`src/rtl/max7219_frame_sched.sv`:
```
// MAX7219 command scheduler: runs the power-up init sequence, then emits
// intensity updates and full digit frames as 16-bit words to a serial shifter.
module max7219_frame_sched #(
    parameter int         NUM_DIGITS  = 8,
    parameter logic [7:0] DECODE_MODE = 8'h00
) (
    input  logic        i_clk,
    input  logic        i_reset,
    input  logic        i_en,
    input  logic        i_update_stb,
    input  logic [3:0]  i_intensity,
    output logic [2:0]  o_digit_sel,
    input  logic [7:0]  i_digit_data,
    output logic [15:0] o_tx_word,
    output logic        o_tx_valid,
    input  logic        i_tx_ready,
    output logic        o_init_done,
    output logic        o_busy
);

    typedef enum logic [2:0] {S_INIT, S_IDLE, S_INTEN, S_FETCH, S_SEND} state_t;

    localparam logic [2:0] LAST_DIGIT = 3'(NUM_DIGITS - 1);
    localparam logic [2:0] LAST_INIT  = 3'd5;

    state_t      state_q, state_d;
    logic [2:0]  init_idx_q, init_idx_d;
    logic [2:0]  counter_q, counter_d;
    logic [15:0] tx_word_q, tx_word_d;
    logic        tx_valid_q, tx_valid_d;
    logic        pending_q, pending_d;
    logic [3:0]  shadow_q, shadow_d;
    logic        init_done_q, init_done_d;
    logic        accept;

    function automatic logic [15:0] init_word(input logic [2:0] idx, input logic [3:0] inten);
        case (idx)
            3'd0:    return 16'h0F00;
            3'd1:    return 16'h0C00;
            3'd2:    return {8'h09, DECODE_MODE};
            3'd3:    return {8'h0A, 4'h0, inten};
            3'd4:    return {8'h0B, 5'h00, LAST_DIGIT};
            default: return 16'h0C01;
        endcase
    endfunction

    assign accept = tx_valid_q && i_tx_ready;

    // NOTE: sequential state uses non-blocking assignments so every register
    // samples the pre-edge values computed by the combinational blocks.
    always_ff @(posedge i_clk) begin
        if (i_reset) begin
            state_q     <= S_INIT;
            init_idx_q  <= 3'd0;
            counter_q   <= 3'd0;
            tx_word_q   <= 16'h0000;
            tx_valid_q  <= 1'b0;
            pending_q   <= 1'b0;
            shadow_q    <= 4'h0;
            init_done_q <= 1'b0;
        end else begin
            state_q     <= state_d;
            init_idx_q  <= init_idx_d;
            counter_q   <= counter_d;
            tx_word_q   <= tx_word_d;
            tx_valid_q  <= tx_valid_d;
            pending_q   <= pending_d;
            shadow_q    <= shadow_d;
            init_done_q <= init_done_d;
        end
    end

    // NOTE: every combinational output gets a default first so no path infers a latch.
    always_comb begin
        state_d = state_q;
        case (state_q)
            S_INIT:  if (accept && init_idx_q == LAST_INIT) state_d = S_IDLE;
            S_IDLE: begin
                if (i_en) begin
                    if (i_intensity != shadow_q)          state_d = S_INTEN;
                    else if (pending_q || i_update_stb)   state_d = S_FETCH;
                end
            end
            S_INTEN: if (accept) state_d = S_IDLE;
            S_FETCH: state_d = S_SEND;
            S_SEND:  if (accept) state_d = (counter_q == LAST_DIGIT) ? S_IDLE : S_FETCH;
            default: state_d = S_INIT;
        endcase
    end

    always_comb begin
        init_idx_d  = init_idx_q;
        counter_d   = counter_q;
        tx_word_d   = tx_word_q;
        tx_valid_d  = tx_valid_q;
        pending_d   = pending_q || i_update_stb;
        shadow_d    = shadow_q;
        init_done_d = init_done_q;

        if (accept && tx_word_q[15:8] == 8'h0A) shadow_d = tx_word_q[3:0];

        case (state_q)
            S_INIT: begin
                if (!tx_valid_q) begin
                    tx_word_d  = init_word(init_idx_q, i_intensity);
                    tx_valid_d = 1'b1;
                end else if (accept) begin
                    if (init_idx_q == LAST_INIT) begin
                        tx_valid_d  = 1'b0;
                        init_done_d = 1'b1;
                    end else begin
                        // Next init word goes out back-to-back with the accepted one.
                        init_idx_d = init_idx_q + 3'd1;
                        tx_word_d  = init_word(init_idx_q + 3'd1, i_intensity);
                    end
                end
            end
            S_IDLE: begin
                if (state_d == S_INTEN) begin
                    tx_word_d  = {8'h0A, 4'h0, i_intensity};
                    tx_valid_d = 1'b1;
                end else if (state_d == S_FETCH) begin
                    pending_d = 1'b0;
                    counter_d = 3'd0;
                end
            end
            S_INTEN: if (accept) tx_valid_d = 1'b0;
            S_FETCH: begin
                tx_word_d  = {4'h0, {1'b0, counter_q} + 4'd1, i_digit_data};
                tx_valid_d = 1'b1;
            end
            S_SEND: begin
                if (accept) begin
                    tx_valid_d = 1'b0;
                    if (counter_q != LAST_DIGIT) counter_d = counter_q + 3'd1;
                end
            end
            default: ;
        endcase
    end

    always_comb begin
        o_busy      = (state_q != S_IDLE);
        o_digit_sel = counter_q;
        o_tx_word   = tx_word_q;
        o_tx_valid  = tx_valid_q;
        o_init_done = init_done_q;
    end

endmodule

```
`config.mk`:
```
export PLATFORM = asap7
export DESIGN_NAME = max7219_frame_sched
export DESIGN_NICKNAME = d
export VERILOG_FILES = /design/src/rtl/max7219_frame_sched.sv
export SDC_FILE = /design/constraint.sdc
export NUM_CORES = 1
export LEC_CHECK = 0
export BUFFER_PORTS_ARGS = -buffer_cell BUFx2_ASAP7_75t_R
export CAP_MARGIN = 15
export CORE_MARGIN = 1.5
export CORE_UTILIZATION = 40
export CORNER = TC
export DETAILED_ROUTE_END_ITERATION = 10
export PLACE_DENSITY = 0.6
export REMOVE_ABC_BUFFERS = 1
export SLEW_MARGIN = 40
export SYNTH_ARGS = -nofsm -noshare
export SYNTH_HDL_FRONTEND = slang
export SYNTH_SLANG_ARGS = --single-unit
```
`constraint.sdc`:
```
# times in ps, capacitances in fF
create_clock -name i_clk -period 320 [get_ports i_clk]
set_input_delay 64 -clock i_clk [delete_from_list [all_inputs] [get_ports i_clk]]
set_output_delay 64 -clock i_clk [all_outputs]
set_load 2 [all_outputs]
```
# Word level (Yosys, flattened, before mapping)
# Cells that the tools add are included.
# W data, S select, Z words.
# totals
register_bits	32
latchBits	0
ramBits	0
romBits	0
input_bits	17
wordCells	85
mem_count	0
# classes
addsub	3
n_mul	0
div	0
magnitude_cmp	0
eq_ne	28
n_shift	0
muxes	29
bitwise	1
n_reduce_logical	16
# ops
op	n
$pmux W11 S5	2
$mux W16	4
$pmux W16 S3	1
$mux W3	10
$eq A3 B2 Y1 const B	8
$eq A3 B3 Y1 const B	5
$pmux W3 S5	1
$reduce_and A4 Y1	3
$ne A2 B2 Y1 const B	5
$eq A3 B1 Y1 const B	3
$logic_not A3 Y1	3
$ne A3 B3 Y1 const B	3
$eq A8 B4 Y1 const B	1
$mux W1	8
$add A3 B1 Y3 const B	2
$pmux W3 S2	1
$reduce_and A5 Y1	1
$add A3 B1 Y4 const B	1
$ne A4 B4 Y1	1
$pmux W1 S4	1
$reduce_bool A4 Y1	1
$logic_and A1 B1 Y1	3
$ne A3 B1 Y1 const B	1
$reduce_and A3 Y1	1
7 further kinds	7

# Logic depth before layout (Yosys ltp)
# Gate-level depths: netlist of run 1.
# depth
depth_word	9
mapped_depth	8
ltp_nobuf	7

# Worst setup path before layout of run 1
# No wires, ideal clock.
# synth_path
kind	register to register
start	reg state_q[0]
end	reg tx_word_q[1] (netlist: o_tx_word[1])
setup_ps	20.1
t_arrival_ps	246.8
t_required_ps	299.9
path_slack_ps	53.1
path_stages_with_launch	9
period_less_slack_ps	266.9
path_cell_list	DFFHQNx1 -> INVx3 -> AND3x4 -> INVx3 -> AO21x2 -> OAI21x1 -> BUFx6f -> NAND2x1 -> OA211x2
# synth_via
elab_chain_cells	7
elab_cells_between_ends	19
classes_between	eq/ne (8); mux (8); reduce/logical (3)
# synth_lines
element	line	source
from (decl)	26	state_t state_q, state_d;
from (signal assigned)	62	state_q <= state_d;
$mux W3	81	else if (pending_q || i_update_stb) state_d = S_FETCH;
$mux W3	80	if (i_intensity != shadow_q) state_d = S_INTEN;
$mux W3	79	if (i_en) begin
$pmux W3 S5	76	case (state_q)
$eq A3 B2 Y1	119	if (state_d == S_INTEN) begin
$ne A2 B2 Y1 (no line)	--	
$reduce_and A4 Y1 (no line)	--	
to (signal assigned)	65	tx_word_q <= tx_word_d;
to (decl)	29	logic [15:0] tx_word_q, tx_word_d;
# Parallel ways exist; a longest one is shown, timed or not.
# A chain may end at the register's enable or synchronous reset.

# Worst setup path in the final report of run 1
# layout_path
start	reg state_q[0]
end	reg tx_word_q[10] (netlist: o_tx_word[10])
# The elaborated chain is that of the path after synthesis.

==> summary.md, run 1 <==
| Metric | Value |
|---|---|
| Highest Clock Rate | `3.44 GHz` |
| Setup Fix Bufs, Post-CTS | `0` |
| Ys async rst share | `0%` |
| # rows | `28` |
| Drt pass-1 iters | `3` |
| Worst-path maximum fanout | `13` |
| Post-cts repair resize count | `0` |
| RSZ-0062 raised after global routing | `no` |
| RD Place Congestion | `0.495` |
| Sequential share of the synthesized area | `33.5%` |
| Setup Skew | `5.07 ps` |
| Slew HR | `71.1%` |
| Share of power burned in combinational logic | `17.5%` |
| Core area | `58.8 sq um` |
| Fillers | `319` |
| Avg Cell Area, Syn | `0.123 sq um` |
| IO buf count | `34` |
| Post-synth top area cell | `DFFHQNx1` |
| Commonest non-fill, non-tap cell in the layout | `BUFx2` |
| Setup violations, final | `0` |
| Most frequent cells in the layout | `37 x BUFx2, 28 x INVx1, 28 x DFFHQNx1, 17 x NAND2x1, 15 x OA211x2` |
| Via density | `6.14` |
| DP HPWL | `381 um` |
| Final Max Tran Viols | `0` |
| Post-route ant nets | `0` |
| Antenna diodes | `0` |
| Period minus WS final | `290 ps` |
| I/O Pins | `39` |
| Mapped Area | `24.4 sq um` |
| Clk slew on worst S/H paths | `49 ps` |
| Clk root buf | `BUFx2` |
| CTS tree | `done` |
| Switching part of the total | `27.0%` |
| Setup_tns | `0 ps` |
| Starting Density | `41.4%` |
| Worst path arrival time | `332 ps` |
| DRT Wirelength | `493 um` |
| Post-synth top area share | `33.5%` |
| Clk pwr share | `25.1%` |
| Pwr/cell area | `6630 mW/mm^2` |
| Pin count of the biggest net entering global routing | `17` |
| Net switching power | `51.0 uW` |
| Worst Hold Class | `in2reg` |
| Later-pin clock latency in the skew report | `53 ps` |
| Leak | `27.0 nW` |
| Number of buffers created by CTS | `3` |
| Synth cell types | `37` |
| Final Instance Area | `28.5 sq um` |
| Placed Area | `28.2 sq um` |
| CP endpoint kind | `register` |
| Internal Power | `138 uW` |
| Die Area | `117 sq um` |
| Synth Register Bits | `28` |
| Mapped Cells | `198` |
| DR WL/cell | `1.70 um` |
| Ys Warns | `1` |
| Cts hold-fix bufs | `0` |
| Hold Violations, Final | `0` |
| Initial DRC count | `77` |
| Vias in the first global route | `1,620` |
| Synth Flop Type | `DFFHQNx1` |
| Clk sink count | `28` |
| Max VDD drop | `2.15 mV` |
| Syn-to-layout area delta | `17.1%` |
| H-tree Lvls | `1` |
| Residual DRC | `0` |
| Synth area leaders | `DFFHQNx1 34%, OA211x2 7.2%, NAND2x1 6.1%, INVx1 5.0%, AND2x2 4.7%` |
| Clock Path Buffers | `2` |
| Fraction of layout cells with a size suffix above 1 | `43.2%` |
| Worst-Margin Slew | `92.5 ps` |
| Sequential share of power | `57.4%` |
| Remaining Overflow, GRT | `0` |
| Period utilization | `90.7%` |
| Die Wd | `10.8 um` |
| Startpoint types | `register` |
| Crit path kind | `reg2reg` |
| Die H | `10.8 um` |
| First-pass GRT wire length | `775 um` |
| # Max-Cap Violations | `0` |
| Final net count | `252` |
| DR vias | `1,782` |
| GRT Resource Usage Total | `5.19%` |
| Worst EP required | `362 ps` |
| Status | `completed` |
-- flip-flops by register name, indices dropped and copies added (netlist names) --
register	cells
shadow_q	4
o_tx_word	12
init_idx_q	3
state_q	3
pending_q	1
o_digit_sel	3
o_tx_valid	1
o_init_done	1
-- synth_stat cells, drive strengths merged (2+ instances only) --
library cell and instances:
DFFHQN 28, AO22 5, BUF 15, AND3 10, MAJ 3, OAI21 5
OR3 3, AO221 3, XOR2 2, OA211 15, AOI211 2, NOR2 4
AOI21 2, INV 32, AO222 2, AO21 10, OR5 2, NAND2 17
OR4 3, OA21 7, AND2 13, XNOR2 6, AND4 4, AO32 2
-- final timing paths --
| kind | slack [ps] | start | end | cells after the start |
|---|---|---|---|---|
| setup / recovery | 30 | state_q[0]$_SDFF_PP0_ | o_tx_word[10]$_SDFFE_PP0P_ | 8 |
| setup reg to reg | 30 | state_q[0]$_SDFF_PP0_ | o_tx_word[10]$_SDFFE_PP0P_ | 8 |
| hold reg to reg | 64 | o_tx_word[8]$_SDFFE_PP0P_ | o_tx_word[8]$_SDFFE_PP0P_ | 2 |
| hold / removal | 25 | i_reset | state_q[1]$_SDFF_PP0_ | 2 |
-- cells by family (layout without fill, tap and decap cells) --
group | after synthesis | after routing | synth area share (%)
and+or+nand+nor | 58 | 58 | 22.1
AOI/OAI and AO/OA | 53 | 53 | 25.6
buffers and inverters | 47 | 80 | 11.5
DFF | 28 | 28 | 33.5
xor gates and xnor gates | 8 | 8 | 5.51
adders and majority gates | 3 | 3 | 1.62
other | 1 | 4 | 0.180
-- cell type report --
class | instances | area [sq um] | share of cell area (%)
multi-input cells | 122 | 13.3 | 46.8
flip-flops and latches | 28 | 8.16 | 28.6
repair buffers | 44 | 3.35 | 11.8
well taps | 56 | 1.63 | 5.73
inverters | 32 | 1.52 | 5.32
clock buffers | 4 | 0.335 | 1.18
tie cells | 4 | 0.175 | 0.613
-- worst max-delay path, cell delays in order (launching register included) --
cell and delay [ps]:
DFFHQNx1 76, INVx3 22, AND3x4 35, INVx3 9, AO21x2 19, OAI21x1 36
BUFx3 41, NAND2x1 12, OA211x2 27
-- power groups by stage --
stage	Clock (mW)	Sequential [mW]	Combinational, mW
after floorplan	0	0.114	0.0208
after global placement	0	0.113	0.0333
after detailed placement	0	0.113	0.0333
after CTS	0.0477	0.109	0.0334
after global routing	0.0508	0.109	0.0351
final	0.0475	0.109	0.0332
-- routing by layer --
layer	global-route usage, %	wire [um]	vias up	part of all wire, %
M7	0	0	-	0
M6	0	0	0	0
M5	1.65	16	0	3.2
M4	1.88	42	17	8.5
M3	8.73	203	86	41
M2	13.2	230	943	47
M1	-	-	736	-
-- stage by stage --
| step | util (%) | hold slack, ps | total power, mW | instances | setup slack [ps] |
|---|---|---|---|---|---|
| 2_1_floorplan | - | 58.7 | 0.135 | 186 | 24.6 |
| 3_3_place_gp | 47.9 | 65.3 | 0.147 | 286 | 18.3 |
| 3_5_place_dp | 47.9 | 65.7 | 0.147 | 286 | 16.0 |
| 4_1_cts | 48.5 | 25.5 | 0.190 | 290 | 30.2 |
| 5_1_grt | 48.5 | 23.5 | 0.195 | 290 | 16.8 |
| 6_report | 48.5 | 25.1 | 0.189 | 290 | 29.7 |
No activity file was read; power rests on OpenSTA's default activity.
==> inputs of run 2 (changes only) <==
BUFFER_PORTS_ARGS = -buffer_cell BUFx4_ASAP7_75t_R   (was -buffer_cell BUFx2_ASAP7_75t_R)
PLACE_DENSITY = 0.61   (was 0.6)
==> run 2 against run 1 <==
Against the previous run:
- register-to-register slack worse by 2 ps
- final area up 4.1%
- clock power up 2%
- via count up 0.90%
==> summary.md, run 2 (same netlist as run 1, synthesis figures left out) <==
| Metric | Value |
|---|---|
| # rows | `28` |
| Commonest non-fill, non-tap cell in the layout | `BUFx4` |
| Leak | `29.7 nW` |
| Setup_tns | `0 ps` |
| GRT Resource Usage Total | `5.43%` |
| Pin count of the biggest net entering global routing | `16` |
| Initial DRC count | `31` |
| Setup Skew | `6.13 ps` |
| H-tree Lvls | `1` |
| Antenna diodes | `0` |
| Via density | `6.16` |
| Remaining Overflow, GRT | `0` |
| Final Max Tran Viols | `0` |
| Period minus WS final | `292 ps` |
| Most frequent cells in the layout | `34 x BUFx4, 28 x INVx1, 28 x DFFHQNx1, 17 x NAND2x1, 15 x OA211x2` |
| Number of buffers created by CTS | `3` |
| Status | `completed` |
| Worst-path maximum fanout | `14` |
| Residual DRC | `0` |
| Drt pass-1 iters | `2` |
| CTS tree | `done` |
| Final net count | `254` |
| I/O Pins | `39` |
| Slowest stage cell, crit path | `DFFHQNx1` |
| Setup WS pre-CTS | `11.9 ps` |
| RD Place Congestion | `0.497` |
| Die H | `10.8 um` |
| Later-pin clock latency in the skew report | `54 ps` |
| Max reg flops | `12` |
| DR vias | `1,798` |
| Hold Violations, Final | `0` |
| Final hold slack | `22.6 ps` |
| Vias in the first global route | `1,743` |
| Clk root buf | `BUFx2` |
| Final Core Density | `50.5%` |
| Setup violations, final | `0` |
| IO buf count | `34` |
| Crit path kind | `reg2reg` |
| Worst Hold Class | `in2reg` |
| Cell Chain, Critical Path | `AND3x1, AND3x1, OAI21x1, BUFx3, NAND2x1, OA211x2` |
| Fraction of layout cells with a size suffix above 1 | `43.6%` |
| Post-route ant nets | `0` |
| RSZ-0062 raised after global routing | `no` |
| Die Area | `117 sq um` |
| Worst-Margin Slew | `102 ps` |
| Startpoint types | `register` |
| DP Cell Count | `288` |
| # Max-Cap Violations | `0` |
| Clk slew on worst S/H paths | `52 ps` |
| DR WL/cell | `1.74 um` |
| Final Non-Filler Cells | `292` |
| Starting Density | `41.4%` |
| Syn-to-layout area delta | `21.8%` |
| Max incr delay on CP | `91 ps` |
| Clock Path Buffers | `2` |
| DP HPWL | `397 um` |
| Worst EP required | `363 ps` |
| Pwr/cell area | `6540 mW/mm^2` |
| Max VDD drop | `1.57 mV` |
| Worst path arrival time | `335 ps` |
| Post-cts repair resize count | `0` |
| DRT Wirelength | `509 um` |
| Clk sink count | `28` |
| CP endpoint kind | `register` |
| Setup Fix Bufs, Post-CTS | `0` |
| First-pass GRT wire length | `815 um` |
| CP dominant cell by count | `AND3x1` |
| Setup ws final | `27.6 ps` |
| Cts hold-fix bufs | `0` |
| Core area | `58.8 sq um` |
| Highest Clock Rate | `3.42 GHz` |
| Die Wd | `10.8 um` |
| Slew HR | `68.0%` |
| Period utilization | `91.4%` |
run 2: final cells by class:
class	count	area [sq um]
Fill cell	359	29.1
Multi-Input combinational cell	122	13.3
Sequential cell	28	8.16
Timing Repair Buffer	46	4.52
Tap cell	56	1.63
Inverter	32	1.52
Clock buffer	4	0.335
Tie cell	4	0.175
run 2: worst paths after layout:
kind	startpoint	to	slack, ps	cells after the start
max	state_q[2]$_SDFF_PP0_	o_tx_word[1]$_SDFFE_PP0P_	28	6
min	i_reset	state_q[1]$_SDFF_PP0_	23	2
max reg2reg	state_q[2]$_SDFF_PP0_	o_tx_word[1]$_SDFFE_PP0P_	28	6
min reg2reg	o_tx_word[8]$_SDFFE_PP0P_	o_tx_word[8]$_SDFFE_PP0P_	64	2
run 2: stage by stage:
stage | area (sq um) | power, mW
CTS | 29.7 | 0.195
floorplan | 23.2 | 0.135
detailed placement | 29.3 | 0.150
finish | 29.7 | 0.194
global route | 29.7 | 0.199
global placement | 29.3 | 0.150
run 2: worst max-delay path, delay by kind of cell, from the launching register on:
kind / cells / cell delay, ps
DFF: 1 / 91
and+or+nand+nor: 3 / 83
AOI/OAI and AO/OA: 2 / 66
buffers and inverters: 1 / 39
run 2: routing by layer:
metal / vias up / wire length, um / GRT usage (%)
M3: 73 / 226 / 9.76
M7: - / 0 / 0
M2: 971 / 236 / 13.7
M6: 0 / 0 / 0
M1: 741 / - / -
M4: 13 / 36 / 1.77
M5: 0 / 9 / 1.21
run 2: power by group:
| group | internal [mW] | total, mW | switching (mW) |
|---|---|---|---|
| clock network | 0.0155 | 0.0485 | 0.0331 |
| logic | 0.0202 | 0.0370 | 0.0168 |
| registers | 0.106 | 0.109 | 0.00241 |
| total | 0.142 | 0.194 | 0.0523 |
==> inputs of run 3 (changes only) <==
CORE_UTILIZATION = 50   (was 40)
PLACE_DENSITY = 0.73   (was 0.61)
==> run 3 against run 2 <==
Against the previous run:
- non-clock buffer count is 5 lower
- clock power is 3% lower
- routed wire length shrank 1.4%
- final area fell by 2.1%
- first-iteration DRC count increased by 19%
- clock-buffer cell count did not move
- core utilization grew 11 points
- sequential power barely moved
- final cell count is 3.8% lower
- power down 1.1%
- critical path type unchanged
- largest cell class unchanged
==> summary.md, run 3 (same netlist as run 1, synthesis figures left out) <==
| Metric | Value |
|---|---|
| I/O Pins | `39` |
| Worst path arrival time | `351 ps` |
| Setup violations, final | `0` |
| Most frequent cells in the layout | `34 x BUFx4, 28 x INVx1, 28 x DFFHQNx1, 17 x NAND2x1, 15 x OA211x2` |
| Max incr delay on CP | `93 ps` |
| Cell Chain, Critical Path | `AND3x4, INVx3, AO21x2, OAI21x1, BUFx3, NAND2x1, OA211x2` |
| Setup WS pre-CTS | `6.27 ps` |
| # rows | `25` |
| RSZ-0062 raised after global routing | `no` |
| Setup Skew | `5.30 ps` |
| Setup ws final | `11.0 ps` |
| Residual DRC | `0` |
| First-pass GRT wire length | `817 um` |
| Hold Violations, Final | `0` |
| Remaining Overflow, GRT | `0` |
| Setup Fix Bufs, Post-CTS | `0` |
| Number of buffers created by CTS | `3` |
| Status | `completed` |
| CTS tree | `done` |
| GRT Resource Usage Total | `6.22%` |
| DRT Wirelength | `502 um` |
| H-tree Lvls | `1` |
| Fraction of layout cells with a size suffix above 1 | `42.4%` |
| Clk root buf | `BUFx2` |
| Final net count | `249` |
| Post-route ant nets | `0` |
| Worst EP required | `362 ps` |
| Post-cts repair resize count | `0` |
| Crit path max-delay family | `flip-flops` |
| Worst-Margin Slew | `89.2 ps` |
| Die Area | `99.6 sq um` |
| Die H | `9.98 um` |
| Leak | `28.7 nW` |
| DR WL/cell | `1.79 um` |
| # Max-Cap Violations | `0` |
| Via density | `6.65` |
| Startpoint types | `register` |
| Cts hold-fix bufs | `0` |
| Later-pin clock latency in the skew report | `53 ps` |
| Syn-to-layout area delta | `19.3%` |
| Die Wd | `9.98 um` |
| RD Place Congestion | `0.514` |
| Pin count of the biggest net entering global routing | `19` |
| DP HPWL | `399 um` |
| Core area | `47.0 sq um` |
| Crit path kind | `reg2reg` |
| Highest Clock Rate | `3.24 GHz` |
| Commonest non-fill, non-tap cell in the layout | `BUFx4` |
| Setup_tns | `0 ps` |
| Crit path buf inv count | `2` |
| Initial DRC count | `37` |
| Antenna diodes | `0` |
| Max reg flops | `12` |
| Drt pass-1 iters | `4` |
| Slew HR | `72.1%` |
| Worst Hold Class | `in2reg` |
| Clock Path Buffers | `2` |
| Starting Density | `51.8%` |
| Clk sink count | `28` |
| Max VDD drop | `1.52 mV` |
| CP endpoint kind | `register` |
| DR vias | `1,869` |
| Final Max Tran Viols | `0` |
| Period utilization | `96.6%` |
| Vias in the first global route | `1,727` |
| IO buf count | `34` |
| Worst-path maximum fanout | `12` |
| Pwr/cell area | `6600 mW/mm^2` |
| Period minus WS final | `309 ps` |
| Clk slew on worst S/H paths | `48 ps` |
| Slowest stage cell, crit path | `DFFHQNx1` |
-- run 3: changes by cell type in the layout (fill, tap and decap cells not counted), sizes merged --
| cell | change |
|---|---|
| BUF | -5 |
-- run 3: per-layer routing --
metal  part of all wire [%]  wire (um)  global-route usage (%)  vias up
M3                       48        239                    12.0      148
M2                       38        193                    14.5      963
M5                      3.4         17                    1.86        2
M4                       10         51                    1.76       26
M7                        0          0                       0        -
M6                        0          0                       0        0
M1                        -          -                       -      730
-- run 3: path summary, 6_finish.rpt --
| path | from | end | slack, ps | cells past startpoint |
|---|---|---|---|---|
| setup / recovery | state_q[2]$_SDFF_PP0_ | o_tx_word[2]$_SDFFE_PP0P_ | 11 | 7 |
| hold / removal | i_reset | state_q[1]$_SDFF_PP0_ | 25 | 2 |
| setup reg to reg | state_q[2]$_SDFF_PP0_ | o_tx_word[2]$_SDFFE_PP0P_ | 11 | 7 |
| hold reg to reg | o_tx_word[8]$_SDFFE_PP0P_ | o_tx_word[8]$_SDFFE_PP0P_ | 64 | 2 |
-- run 3: area by class of cell --
type / count / area, sq um
clock buffer: 4 / 0.335
fill: 255 / 17.9
timing repair buffer: 41 / 4.08
tie: 4 / 0.175
multi-input combinational: 122 / 13.3
tap: 50 / 1.46
inverter: 32 / 1.52
sequential: 28 / 8.16
-- run 3: where the power goes --
group          internal, mW  switching, mW  total, mW  leakage (nW)
combinational        0.0197         0.0166     0.0363          22.2
sequential            0.106        0.00261      0.109          6.21
clock                0.0154         0.0315     0.0470         0.341
total                 0.141         0.0507      0.192          28.7
-- run 3: worst register-to-register path, stage by stage (launching register included) --
cell and delay, ps:
DFFHQNx1 93, AND3x4 48, INVx3 9, AO21x2 25, OAI21x1 39, BUFx3 42, NAND2x1 14, OA211x2 28
-- run 3: through the flow --
| stage | std cells | hold WS (ps) | power (mW) | util [%] | instance area, sq um |
|---|---|---|---|---|---|
| final | 281 | 24.6 | 0.192 | 61.8 | 29.1 |
| after floorplan | 186 | 58.7 | 0.135 | - | 23.2 |
| after detailed placement | 277 | 65.1 | 0.150 | 61.1 | 28.7 |
| after global routing | 281 | 23.2 | 0.197 | 61.8 | 29.1 |
| after global placement | 277 | 65.1 | 0.149 | 61.1 | 28.7 |
| after CTS | 281 | 24.1 | 0.193 | 61.8 | 29.1 |
